`src/rtl/decoder_arb_if.sv`:
```
// rtl/decoder_arb_if.sv - request/grant bundle between requesters and the decoder arbiter
//
// Signals:
//   req     [3:0]  per-channel request toward the arbiter
//   done           early release of the current grant
//   dec_sel [1:0]  channel select to the downstream 1-to-4 decoder
//   dec_in         decoder data/enable bit, high only while a grant is active
//   busy           arbiter is holding a grant
// Modports:
//   master  requester side (drives req/done, observes the decoder outputs)
//   slave   arbiter side (observes req/done, drives the decoder outputs)
interface decoder_arb_if;
  logic [3:0] req;
  logic       done;
  logic [1:0] dec_sel;
  logic       dec_in;
  logic       busy;

  modport master (
    output req,
    output done,
    input  dec_sel,
    input  dec_in,
    input  busy
  );

  modport slave (
    input  req,
    input  done,
    output dec_sel,
    output dec_in,
    output busy
  );
endinterface

```
`src/rtl/decoder_arb.sv`:
```
// rtl/decoder_arb.sv - four-channel arbiter that drives the select/enable of a 1-to-4 decoder
//
// Grants one requesting channel at a time for at most HOLD cycles, with a
// mandatory idle cycle between grants. Arbitration is round-robin by default;
// defining DECODER_ARB_FIXED_PRIO_EN switches to fixed lowest-index priority.
//
// Parameters:
//   HOLD   1..15, maximum number of cycles one grant is held
// Ports:
//   clk    system clock, rising edge
//   rst_n  asynchronous active-low reset
//   bus    decoder_arb_if.slave: req/done in, dec_sel/dec_in/busy out
//          (all outputs come straight from flops)
module decoder_arb #(
  parameter int HOLD = 4
) (
  input  logic          clk,
  input  logic          rst_n,
  decoder_arb_if.slave  bus
);

  typedef enum logic {
    IDLE  = 1'b0,
    GRANT = 1'b1
  } state_t;

  // The first grant cycle loads HOLD-1 and the grant drops after the cycle
  // that sees zero, giving exactly HOLD high cycles.
  localparam logic [3:0] CNT_INIT = 4'(HOLD - 1);

  state_t     state_q, state_d;
  logic [1:0] dec_sel_q, dec_sel_d;
  logic       dec_in_q, dec_in_d;
  logic       busy_q, busy_d;
  logic [3:0] cnt_q, cnt_d;
  logic [1:0] ptr_q, ptr_d;

  logic [1:0] winner;
  logic       release_now;

  // Winner search. Scanning from the far end and overwriting leaves the
  // first hit of the forward search in winner.
  always_comb begin
    winner = 2'd0;
`ifdef DECODER_ARB_FIXED_PRIO_EN
    for (int i = 3; i >= 0; i--) begin
      if (bus.req[i]) winner = 2'(i);
    end
`else
    for (int i = 3; i >= 0; i--) begin
      if (bus.req[2'(ptr_q + 2'(i))]) winner = 2'(ptr_q + 2'(i));
    end
`endif
  end

  // Any single cause ends the grant; coincident causes still give one release.
  assign release_now = (cnt_q == 4'd0) || bus.done || !bus.req[dec_sel_q];

  // State register
  always_ff @(posedge clk or negedge rst_n) begin
    if (!rst_n) begin
      state_q   <= IDLE;
      dec_sel_q <= 2'b00;
      dec_in_q  <= 1'b0;
      busy_q    <= 1'b0;
      cnt_q     <= 4'd0;
      ptr_q     <= 2'd0;
    end else begin
      state_q   <= state_d;
      dec_sel_q <= dec_sel_d;
      dec_in_q  <= dec_in_d;
      busy_q    <= busy_d;
      cnt_q     <= cnt_d;
      ptr_q     <= ptr_d;
    end
  end

  // Next-state logic
  always_comb begin
    state_d = state_q;
    case (state_q)
      IDLE:    if (|bus.req)    state_d = GRANT;
      GRANT:   if (release_now) state_d = IDLE;
      default: state_d = IDLE;
    endcase
  end

  // Output logic: computes next values of the registered outputs so nothing
  // on the bus is combinational from an input.
  always_comb begin
    dec_sel_d = dec_sel_q;
    dec_in_d  = dec_in_q;
    busy_d    = busy_q;
    cnt_d     = cnt_q;
    ptr_d     = ptr_q;
    case (state_q)
      IDLE: begin
        dec_in_d = 1'b0;
        busy_d   = 1'b0;
        if (|bus.req) begin
          dec_sel_d = winner;
          dec_in_d  = 1'b1;
          busy_d    = 1'b1;
          cnt_d     = CNT_INIT;
        end
      end
      GRANT: begin
        if (release_now) begin
          dec_in_d = 1'b0;
          busy_d   = 1'b0;
`ifndef DECODER_ARB_FIXED_PRIO_EN
          ptr_d    = dec_sel_q + 2'd1;
`endif
        end else begin
          cnt_d = cnt_q - 4'd1;
        end
      end
      default: begin
        dec_in_d = 1'b0;
        busy_d   = 1'b0;
      end
    endcase
  end

  assign bus.dec_sel = dec_sel_q;
  assign bus.dec_in  = dec_in_q;
  assign bus.busy    = busy_q;

endmodule

```
`src/flat_wrapper.sv`:
```
// flat-port wrapper written by rule: the top's interface ports become plain ports
module decoder_arb_flat 
#(
  parameter int HOLD = 4
)
  (clk, rst_n, bus_req, bus_done, bus_dec_sel, bus_dec_in, bus_busy);
  decoder_arb_if bus_i ();
  input  logic clk;
  input  logic rst_n;
  input wire logic [$bits(bus_i.req)-1:0] bus_req;
  input wire logic [$bits(bus_i.done)-1:0] bus_done;
  output wire logic [$bits(bus_i.dec_sel)-1:0] bus_dec_sel;
  output wire logic [$bits(bus_i.dec_in)-1:0] bus_dec_in;
  output wire logic [$bits(bus_i.busy)-1:0] bus_busy;
  assign bus_i.req = bus_req;
  assign bus_i.done = bus_done;
  assign bus_dec_sel = bus_i.dec_sel;
  assign bus_dec_in = bus_i.dec_in;
  assign bus_busy = bus_i.busy;
  decoder_arb #(.HOLD(HOLD)) u_core (.clk(clk), .rst_n(rst_n), .bus(bus_i));
endmodule
```
`config.mk`:
```
export PLATFORM = asap7
export DESIGN_NAME = decoder_arb_flat
export DESIGN_NICKNAME = d
export VERILOG_FILES = /design/src/rtl/decoder_arb_if.sv /design/src/rtl/decoder_arb.sv /design/src/flat_wrapper.sv
export SDC_FILE = /design/constraint.sdc
export NUM_CORES = 1
export LEC_CHECK = 0
export ABC_AREA = 1
export BUFFER_PORTS_ARGS = -buffer_cell BUFx2_ASAP7_75t_R
export CORE_MARGIN = 1.5
export CORE_UTILIZATION = 45
export CORNER = TC
export DETAILED_ROUTE_END_ITERATION = 8
export GPL_TIMING_DRIVEN = 0
export PLACE_DENSITY = 0.66
export SYNTH_ARGS = -nofsm -noshare
export SYNTH_HDL_FRONTEND = slang
export SYNTH_SLANG_ARGS = --single-unit
```
`constraint.sdc`:
```
# times in ps, capacitances in fF
create_clock -name clk -period 265 [get_ports clk]
set_input_delay 0 -clock clk [delete_from_list [all_inputs] [get_ports clk]]
set_output_delay 0 -clock clk [all_outputs]
set_load 5 [all_outputs]
```
; Word-level counts from Yosys, hierarchy flattened
; Index checks and enable logic that the tools add are counted.
[word_totals]
ff_bits = 10
in_bits = 7
wordCells = 49
[classes]
n_addsub = 5
order_cmp = 5
eq_ne = 3
n_mux = 22
bitwise_logic = 1
n_reduce_logical = 8
[ops]
columns = operator, count
row1 = less-than comparator 2 x 3 -> 1 bit (second input constant), 5
row2 = binary-select mux 1 bit (select 2 bit), 5
row3 = 2-to-1 mux 1 bit, 8
row4 = 2-to-1 mux 2 bit, 4
row5 = 2-to-1 mux 4 bit, 2
row6 = case mux 4 bit (2 select lines), 1
row7 = AND reduction 2 bit, 3
row8 = adder 2 x 1 -> 2 bit (second input constant), 2
row9 = adder 2 bit (second input constant), 2
row10 = logical NOT 4 bit, 1
row11 = inequality test 2 bit (second input constant), 2
row12 = case mux 1 bit (2 select lines), 2
row13 = OR reduction 4 bit, 1
row14 = subtractor 4 x 1 -> 4 bit (second input constant), 1
row15 = logical OR 1 bit, 2
row16 = inequality test 2 x 1 -> 1 bit (second input constant), 1
row17 = logical NOT 1 bit, 1
row18 = inverter 1 bit, 1

; Depth between registers and ports, before layout
; Gate-level depths: netlist of the first run.
[logic_depth]
word_depth = 7
mapped_depth = 10

; Least setup slack after synthesis of the first run
; OpenSTA, ideal clock, no wires.
[synth_path]
path_type = register to register
startpoint = reg u_core.cnt_q[0]
endpoint = reg u_core.cnt_q[2]
t_arrival_ps = 208.8
slack_ps = 27.6
stages_incl_launch_ff = 7
synth_period_minus_slack_ps = 237.4
cell_sequence = DFFASRHQNx1 -> AND3x1 -> AND2x2 -> NOR2x1 -> AO21x1 -> BUFx6f -> OAI21x1
[synth_via]
elab_chain_cells = 5
[synth_lines]
columns = element, line
row1 = "start, declared", decoder_arb.sv:35  ; logic [3:0] cnt_q, cnt_d;
row2 = "start signal, assigned", decoder_arb.sv:73  ; cnt_q <= cnt_d;
row3 = branches (longest 5 deep; another with subtractor 4 x 1 -> 4 bit), n/a
; Parallel ways; which one is timed is not known. The select of a mux whose other input is x is not followed.
; A chain may end at the register's enable or synchronous reset.

; Final worst setup path of the first run
[layout_path]
startpoint = reg u_core.ptr_q[0]
endpoint = reg u_core.dec_sel_q[1] (netlist: u_core.bus.dec_sel[1])
[layout_via]
elab_chain_cells = 7
[layout_lines]
columns = element, line
row1 = "start, declared", decoder_arb.sv:36  ; logic [1:0] ptr_q, ptr_d;
row2 = "start signal, assigned", decoder_arb.sv:74  ; ptr_q <= ptr_d;
row3 = adder 2 bit, decoder_arb.sv:51  ; if (bus.req[2'(ptr_q + 2'(i))]) winner = 2'(ptr_q + 2'(i));
row4 = binary-select mux 1 bit (select 2 bit), decoder_arb.sv:51
row5 = 2-to-1 mux 1 bit (not written as such), decoder_arb.sv:51
row6 = 2-to-1 mux 2 bit (3 in series), decoder_arb.sv:51
row7 = 2-to-1 mux 2 bit (*), decoder_arb.sv:51
row8 = "end signal, assigned", decoder_arb.sv:70  ; dec_sel_q <= dec_sel_d;
row9 = "end, declared", decoder_arb.sv:32  ; logic [1:0] dec_sel_q, dec_sel_d;
; Every way passes the cells marked *; elsewhere a longest branch is shown, timed or not. The select of a mux whose other input is x is not followed.

==> results.toml, run 1 <==
[timing]
holdWs_ps = 0.983
drv_slew = 0
finalCritPeriodShare_pct = 93.5
rsz0062_at_grt = "false"
slew_headroom_pct = 80.8
finalClockSkew_ps = 2.48
fin_tns_setup_ps = 0
max_freq_mhz = 4040
fin_ws_ps = 17.3
finalHoldViolations = 0
tightest_slew_ps = 61.4
finalCriticalPeriod_ps = 248
setup_viol = 0

[power_and_ir_drop]
p_sw_mw = 0.226
p_int_mw = 0.230
seqPwrFrac_pct = 20.8
leakage_nw = 9.54
power.total_mw = 0.456
p_clk_share_pct = 8.7
p_comb_share_pct = 70.5
ir_drop_uv = 11500
swShare_pct = 49.5
power_per_cell_area_nw_per_um2 = 29800

[cts]
h-tree-depth = 1
clock_latency_ps = 40
cts_tree = "done"
cts-resized-gates = 0
clock_sinks = 10
cts_buffers = 3
clock-root-buffer = "BUFx2"
clk_pin_slew_ps = 20
postCtsSetupRepairBufs = 0
cts.path.max_buffers = 2

[cells_and_area]
layout_commonest_cell = "BUFx2"
fin_area_sq_um = 15.3
layout_common_cells = "BUFx2, NAND2x1, OAI21x1"
utilization_pct = 57.0
syn_to_final_growth_pct = 22.8
final_net_count = 130
drive_gt1_share_pct = 30.3
n_antenna_cell = 0
layoutNonFillerInstCount = 160
fill_cells = 149

[grt]
grt_util_m3_pct = 6.65
overflow = 0
grt_usage_pct = 3.85
grt_pass1_wl_microns = 342
grt_max_degree = 11
grt_pass1_vias = 826
grt-busiest-layer = "M2"
grt_use_m4_pct = 1.57
use_m2_pct = 9.29

[critical_path]
slowest_stage = "DFFASRHQNx1"
reg2reg_from = "u_core.ptr_q[0]"
worstPathArrival_ps = 268
max_stage_delay_ps = 69
startpoint = "u_core.ptr_q[0]"
critPathBufInv = 2
path_max_fanout = 9
crit_family = "simple AND/OR/NAND/NOR gates"
cp_data_required_time_ps = 285
start_kind = "flop"
cp_cell_sequence = "BUFx12f, INVx4, NAND2x1, NAND2x1, NOR2x1, OR2x2, AO21x1, OAI22x1"
crit_top_cell = "NAND2x1"
crit_type = "reg2reg"
cp-end-kind = "flop"

[worst_hold_path]
min_path_type = "in2async"

[die]
chipHeight_microns = 8.26
rows = 19
ios = 11
die_x_microns = 8.26
core_area_sq_um = 26.9
fp.dieArea_sq_um = 68.3
initial_utilization_pct = 46.4

[logic_synthesis]
synth-compound-area-share_pct = 25.5
synth_comb_area_leader = "simple AND/OR/NAND/NOR gates"
synth-warning-count = 1
synth_top_area_share_pct = 30.4
synth_area_leaders = "DFFASRHQNx1, NAND2x1, OAI21x1"
synth_xor_area_share_pct = 3.98
synth_cell_types = 26
synth.cell_area_sq_um = 12.5
synth_area_per_cell_sq_um = 0.130
synthAdderAreaFrac_pct = 0
synth_area_leader_cell = "DFFASRHQNx1"
synth-seq-cells = 10
synth_cells = 96
synth-simple-area-share_pct = 29.0
ys_seq_area_share_pct = 30.4

[place]
placed_area_sq_um = 14.7
pre_cts_slack_ps = 17.8
dp_hpwl_microns = 154
placedCellCount = 153
io_buffers = 10
place.gp.congestion = 0.478

[status]
run_status = "completed"

[drt]
drt-total-wl_microns = 186
wl_per_cell_microns = 1.16
drt_iter0_markers = 12
vias_per_cell = 5.01
dr.pass1.iters = 2
drc = 0
antenna_left = 0
vias = 801

[run]
drv_cap = 0
==> power groups by stage <==
stage                     logic (mW)  clock network [mW]  registers [mW]
after floorplan                0.291                   0          0.0945
after global placement         0.320                   0          0.0963
after detailed placement       0.322                   0          0.0965
after CTS                      0.325              0.0398          0.0952
after global routing           0.340              0.0415          0.0967
final                          0.322              0.0397          0.0951
==> cell type report <==
type | count | area [sq um] | area share (%)
buffer | 5 | 0.700 | 4.57
timing repair buffer | 13 | 0.948 | 6.19
clock buffer | 4 | 0.394 | 2.57
tie | 10 | 0.437 | 2.86
multi-input combinational | 67 | 7.29 | 47.6
inverter | 13 | 0.642 | 4.19
tap | 38 | 1.11 | 7.24
sequential | 10 | 3.79 | 24.8
==> worst paths after layout <==
check | end | slack [ps] | depth (start not counted)
setup / recovery | u_core.bus.dec_sel[1] | 17 | 8
hold / removal | u_core.cnt_q[1] | 1 | 4
setup reg to reg | u_core.bus.dec_sel[1] | 17 | 8
hold reg to reg | u_core.cnt_q[3] | 55 | 1
max in group asynchronous | u_core.cnt_q[3] | 246 | 4
min in group clk | u_core.cnt_q[3] | 1 | 5
==> flip-flops by register name, summed over array words and instances (netlist names) <==
register            flops
u_core.state_q          1
u_core.cnt_q            4
u_core.bus.dec_sel      2
u_core.bus.dec_in       1
u_core.ptr_q            2
==> synth_stat cells (all sizes together) <==
cell	n
OAI21	11
XOR2	3
OR3	1
DFFASRHQN	10
AO21	4
OR4	1
AND3	1
INV	13
AOI21	9
NAND2	16
NOR3	1
AOI211	2
TIEHI	1
AND2	4
OAI22	1
BUF	5
OR2	2
NOR2	11
==> metal layers <==
| layer | vias to the layer above | wire length [microns] |
|---|---|---|
| M4 | 6 | 11 |
| M7 | - | 0 |
| M5 | 0 | 5 |
| M3 | 24 | 80 |
| M6 | 0 | 0 |
| M1 | 345 | - |
| M2 | 426 | 89 |
==> worst register-to-register path: cells and delay by family, from the launching register on <==
| kind | cells | stage delay [ps] |
|---|---|---|
| buffers and inverters | 2 | 43 |
| AO/OA/AOI/OAI | 2 | 35 |
| AND/OR/NAND/NOR | 4 | 81 |
| flip-flops | 1 | 69 |
==> timing repair <==
| item | in CTS | in global routing |
|---|---|---|
| hold buffers | 3 | 0 |
| endpoints found under the hold margin | 10 | 0 |
| setup endpoints to repair | 0 | 0 |
==> cells by family after synthesis <==
kind of cell / count (synthesis)
xor gates and xnor gates: 3
AOI/OAI and AO/OA: 27
other: 1
DFF: 10
buffers and inverters: 18
and+or+nand+nor: 37
Note: power is estimated with default switching activity, not from simulation.
==> run 2, diff against run 1 <==
--- a/config.mk
+++ b/config.mk
@@ -11,7 +11,7 @@
 export CORE_UTILIZATION = 45
 export CORNER = TC
 export DETAILED_ROUTE_END_ITERATION = 8
-export GPL_TIMING_DRIVEN = 0
+export GPL_TIMING_DRIVEN = 1
 export PLACE_DENSITY = 0.66
 export SYNTH_ARGS = -nofsm -noshare
 export SYNTH_HDL_FRONTEND = slang
==> run 2 against run 1 <==
  * Count of clock-buffer cells in the layout stayed put
  * Design area decreased by 1.3%
  * Combinational power down 3%
  * Highest routed layer unchanged
==> results.toml, run 2 (synthesis gave the netlist of run 1 again) <==
[die]
die_x_microns = 8.26
ios = 11
core_area_sq_um = 26.9
chipHeight_microns = 8.26
rows = 19
fp.dieArea_sq_um = 68.3
initial_utilization_pct = 46.4

[drt]
drt_iter0_markers = 21
drc = 0
dr.pass1.iters = 2
vias_per_cell = 5.17
vias = 827
drt-total-wl_microns = 193
wl_per_cell_microns = 1.21
antenna_left = 0

[power_and_ir_drop]
p_comb_share_pct = 70.1
power_per_cell_area_nw_per_um2 = 29500
ir_drop_uv = 10600
p_clk_share_pct = 8.8
swShare_pct = 50.2
p_int_mw = 0.222
p_sw_mw = 0.224
leakage_nw = 9.18
seqPwrFrac_pct = 21.1

[cells_and_area]
layout_commonest_cell = "BUFx2"
layoutNonFillerInstCount = 160
syn_to_final_growth_pct = 21.2
multi_input_area_sq_um = 7.29
drive_gt1_share_pct = 30.3
largest_reg_flops = 4
final_net_count = 130
n_antenna_cell = 0
seq_area_sq_um = 3.79
fin_area_sq_um = 15.1
top_register = "u_core.cnt_q"
layout_common_cells = "BUFx2, NAND2x1, OAI21x1"
fill_cells = 158

[place]
place.gp.congestion = 0.491
dp_hpwl_microns = 161
io_buffers = 10
placed_area_sq_um = 14.5
pre_cts_slack_ps = 11.7
placedCellCount = 153

[timing]
finalClockSkew_ps = 2.94
holdWs_ps = 1.92
rsz0062_at_grt = "false"
max_freq_mhz = 4030
setup_viol = 0
finalHoldViolations = 0
finalCritPeriodShare_pct = 93.7
fin_tns_setup_ps = 0
fin_ws_ps = 16.7
tightest_slew_ps = 63.1
drv_slew = 0
finalCriticalPeriod_ps = 248
slew_headroom_pct = 80.3

[grt]
grt_usage_pct = 3.89
grt_pass1_vias = 828
grt_max_degree = 11
grt_pass1_wl_microns = 343
overflow = 0

[critical_path]
worstPathArrival_ps = 270
cp-end-kind = "flop"
crit_type = "reg2reg"
start_kind = "flop"
cp_data_required_time_ps = 287
path_max_fanout = 6

[cts]
cts.path.max_buffers = 2
clock_latency_ps = 40
clock_sinks = 10
clock-root-buffer = "BUFx2"
clk_pin_slew_ps = 20
cts_buffers = 3
cts_tree = "done"
h-tree-depth = 1

[worst_hold_path]
min_path_type = "in2async"

[run]
drv_cap = 0

[status]
run_status = "completed"
-- run 2: cell count changes in the layout (fill, tap and decap cells not counted) --
| cell | previous run | this run |
|---|---|---|
| BUFx12f | 1 | 0 |
| BUFx2 | 18 | 16 |
| BUFx3 | 0 | 4 |
| BUFx6f | 2 | 1 |
-- run 2: what timing repair did --
action | in CTS | in global routing
gates resized for setup | 0 | 0
endpoints found under the hold margin | 10 | 0
hold buffers | 3 | 0
setup buffers | 0 | 0
-- run 2: critical path, cell delays in order, from the launching register on --
cell and delay [ps]:
DFFASRHQNx1 84, OAI21x1 25, AOI21x1 14, OAI21x1 27, NOR2x1 21, AO21x1 41
OAI21x1 17
-- run 2: final timing paths --
kind / depth (start not counted) / end / slack [ps] / start
hold reg to reg: 1 / u_core.cnt_q[3] / 56 / u_core.cnt_q[3]
min in group clk: 5 / u_core.cnt_q[3] / 2 / bus_done
setup / recovery: 6 / u_core.cnt_q[2] / 17 / u_core.bus.dec_sel[0]
setup reg to reg: 6 / u_core.cnt_q[2] / 17 / u_core.bus.dec_sel[0]
max in group asynchronous: 4 / u_core.state_q / 245 / rst_n
hold / removal: 4 / u_core.cnt_q[1] / 2 / rst_n
-- run 2: layout make-up --
| class | count | area share, % |
|---|---|---|
| clock buffer | 4 | 2.61 |
| inverter | 13 | 4.25 |
| multi-input combinational | 67 | 48.3 |
| sequential | 10 | 25.1 |
| tap | 38 | 7.34 |
| tie | 10 | 2.90 |
| timing repair buffer | 18 | 9.56 |
-- run 2: per-stage QoR --
| step | util (%) | total power, mW |
|---|---|---|
| after detailed placement | 53.9 | 0.408 |
| final | 56.2 | 0.446 |
| after floorplan | - | 0.385 |
| after global routing | 56.2 | 0.466 |
| after CTS | 56.2 | 0.449 |
| after global placement | 53.9 | 0.405 |
-- run 2: metal layers --
layer | track usage (%) | wire length, microns | vias up
M1 | - | - | 343
M2 | 8.70 | 83 | 446
M3 | 7.19 | 89 | 33
M4 | 2.06 | 17 | 5
M5 | 1.05 | 3 | 0
M6 | 0 | 0 | 0
M7 | 0 | 0 | -
-- run 2: power groups by stage --
stage	clock, mW	combinational [mW]	sequential [mW]
4_1_cts	0.0396	0.315	0.0945
3_3_place_gp	0	0.310	0.0954
2_1_floorplan	0	0.291	0.0945
6_report	0.0391	0.312	0.0943
5_1_grt	0.0413	0.328	0.0961
3_5_place_dp	0	0.312	0.0957
==> run 3, diff against run 2 <==
--- a/config.mk
+++ b/config.mk
@@ -5,14 +5,14 @@
 export SDC_FILE = /design/constraint.sdc
 export NUM_CORES = 1
 export LEC_CHECK = 0
-export ABC_AREA = 1
+export ABC_AREA = 0
 export BUFFER_PORTS_ARGS = -buffer_cell BUFx2_ASAP7_75t_R
 export CORE_MARGIN = 1.5
 export CORE_UTILIZATION = 45
 export CORNER = TC
 export DETAILED_ROUTE_END_ITERATION = 8
 export GPL_TIMING_DRIVEN = 1
-export PLACE_DENSITY = 0.66
+export PLACE_DENSITY = 0.67
 export SYNTH_ARGS = -nofsm -noshare
 export SYNTH_HDL_FRONTEND = slang
 export SYNTH_SLANG_ARGS = --single-unit
==> run 3 against run 2 <==
  * Via count down 9.1%
  * Clock skew shrank 0.59 ps
  * Maximum frequency decreased by 1.7%
  * Power shrank 37%
  * Sequential power decreased by 5.4%
  * Utilization rose by 5.7 points
  * Flip-flop and latch count is the same
  * Routed wire length down 3.6%
  * Register-to-register slack worse by 4 ps
  * Worst hold slack about the same
  * Final cell count down 17%
  * Design area down 19%
  * Critical endpoint unchanged
  * Highest routed layer unchanged
==> results.toml, run 3 <==
[cells_and_area]
layoutNonFillerInstCount = 133
fin_area_sq_um = 12.3
final_net_count = 109
layout_commonest_cell = "BUFx2"
fill_cells = 117
drive_gt1_share_pct = 31.7
n_antenna_cell = 0
syn_to_final_growth_pct = 26.1
seq_area_sq_um = 3.79
largest_reg_flops = 4
multi_input_area_sq_um = 4.88
layout_common_cells = "BUFx2, INVx1, DFFASRHQNx1, TIEHIx1, AO21x1"
top_register = "u_core.cnt_q"
utilization_pct = 61.9

[power_and_ir_drop]
seqPwrFrac_pct = 31.6
p_sw_mw = 0.122
p_comb_share_pct = 54.1
power.total_mw = 0.282
p_clk_share_pct = 14.3
ir_drop_uv = 8440
leakage_nw = 7.63
power_per_cell_area_nw_per_um2 = 23000
p_int_mw = 0.161
swShare_pct = 43.1

[timing]
setup_viol = 0
slew_headroom_pct = 73.5
fin_tns_setup_ps = 0
finalCriticalPeriod_ps = 253
rsz0062_at_grt = "false"
finalHoldViolations = 0
drv_slew = 0
max_freq_mhz = 3960
fin_ws_ps = 12.5
finalCritPeriodShare_pct = 95.3
finalClockSkew_ps = 2.35
tightest_slew_ps = 84.9
holdWs_ps = 1.95

[cts]
cts-resized-gates = 0
cts_buffers = 3
h-tree-depth = 1
clock_sinks = 10
clk_pin_slew_ps = 21
cts_tree = "done"
clock_latency_ps = 40
cts.path.max_buffers = 2
clock-root-buffer = "BUFx2"

[logic_synthesis]
synth-seq-cells = 10
async_flop_share_pct = 100
synth_area_per_cell_sq_um = 0.128
ys.flop_type = "DFFASRHQNx1"
synth_cell_types = 27
synth_cells = 76
synth_top_area_share_pct = 38.9
ys_seq_area_share_pct = 38.9
synth-warning-count = 1
synth_area_leaders = "DFFASRHQNx1, AO21x1, INVx1"
synth_common_cells = "INVx1, DFFASRHQNx1, AO21x1"
synth.most_common_cell = "INVx1"
synth_area_leader_cell = "DFFASRHQNx1"
synth.cell_area_sq_um = 9.74

[run]
drv_cap = 0

[grt]
overflow = 0
grt_usage_pct = 4.20
grt_max_degree = 11
grt_pass1_vias = 734
grt_pass1_wl_microns = 320

[drt]
drt_iter0_markers = 20
drc = 0
wl_per_cell_microns = 1.40
dr.pass1.iters = 3
vias_per_cell = 5.65
antenna_left = 0
drt-total-wl_microns = 186
vias = 752

[die]
ios = 11
die_x_microns = 7.65
rows = 16
chipHeight_microns = 7.65
initial_utilization_pct = 49.1
fp.dieArea_sq_um = 58.6
core_area_sq_um = 19.8

[critical_path]
cp-end-kind = "flop"
cp_data_required_time_ps = 300
worstPathArrival_ps = 288
crit_family = "simple AND/OR/NAND/NOR gates"
crit_type = "reg2reg"
max_stage_delay_ps = 84
path_max_fanout = 7
cp_cell_sequence = "NAND2x1, OA211x2, OR4x1, OR3x1, AO32x1"
slowest_stage = "DFFASRHQNx1"
critPathBufInv = 0
start_kind = "flop"

[worst_hold_path]
min_path_type = "in2async"

[place]
pre_cts_slack_ps = 15.8
placed_area_sq_um = 11.7
dp_hpwl_microns = 146
place.gp.congestion = 0.496
placedCellCount = 126
io_buffers = 10

[status]
run_status = "completed"
-- run 3: cell count changes in the layout (fill, tap and decap cells not counted), sizes merged, moves of 4 or more --
cell   change
AOI21      -8
OA211      +4
AO21       +5
NAND2     -12
OR3        +4
OAI21     -10
NOR2       -8
-- run 3: path summary, 6_finish.rpt --
check | startpoint | end | slack [ps] | cells after the start
max reg2reg | u_core.bus.dec_sel[0] | u_core.cnt_q[2] | 12 | 5
min reg2reg | u_core.bus.dec_in | u_core.bus.dec_in | 57 | 1
max in group asynchronous | rst_n | u_core.bus.dec_sel[1] | 245 | 4
max | u_core.bus.dec_sel[0] | u_core.cnt_q[2] | 12 | 5
min | rst_n | u_core.cnt_q[0] | 2 | 4
min in group clk | bus_req[3] | u_core.bus.dec_sel[0] | 14 | 4
-- run 3: tightest hold or removal path, stage by stage --
cell,delay [ps]
BUFx2,13
BUFx2,16
BUFx2,15
BUFx2,31
-- run 3: logic make-up (layout without fill, tap and decap cells) --
| group | after synthesis | after routing | share of synthesized area [%] |
|---|---|---|---|
| AO/OA/AOI/OAI | 23 | 23 | 28.1 |
| other | 1 | 10 | 0.449 |
| flip-flops | 10 | 10 | 38.9 |
| buffers and inverters | 19 | 35 | 10.5 |
| XOR/XNOR | 1 | 1 | 1.65 |
| AND/OR/NAND/NOR | 22 | 22 | 20.4 |
-- run 3: final cells by class --
cell class	instances	share of cell area (%)
tie cells	10	3.56
inverters	16	5.82
well taps	32	7.60
multi-input cells	46	39.8
repair buffers	15	9.14
flip-flops and latches	10	30.9
clock buffers	4	3.21
-- run 3: layer usage --
layer  vias to the layer above  wire length [microns]  track usage, %
M3                          44                     87            7.95
M6                           0                      0               0
M5                           0                      9            2.01
M1                         298                      -               -
M2                         401                     71            9.13
M4                           9                     17            1.48
M7                           -                      0               0
-- run 3: timing repair --
item / in CTS / in global routing
hold endpoints to repair: 10 / 0
hold buffers: 3 / 0
setup endpoints to repair: 0 / 0
setup buffers: 0 / 0
-- run 3: power by group through the flow --
| stage | clock [mW] | sequential, mW | combinational, mW |
|---|---|---|---|
| 3_5_place_dp | 0 | 0.0907 | 0.152 |
| 2_1_floorplan | 0 | 0.0853 | 0.136 |
| 6_report | 0.0404 | 0.0892 | 0.153 |
| 4_1_cts | 0.0406 | 0.0894 | 0.153 |
| 5_1_grt | 0.0421 | 0.0913 | 0.160 |
| 3_3_place_gp | 0 | 0.0905 | 0.151 |
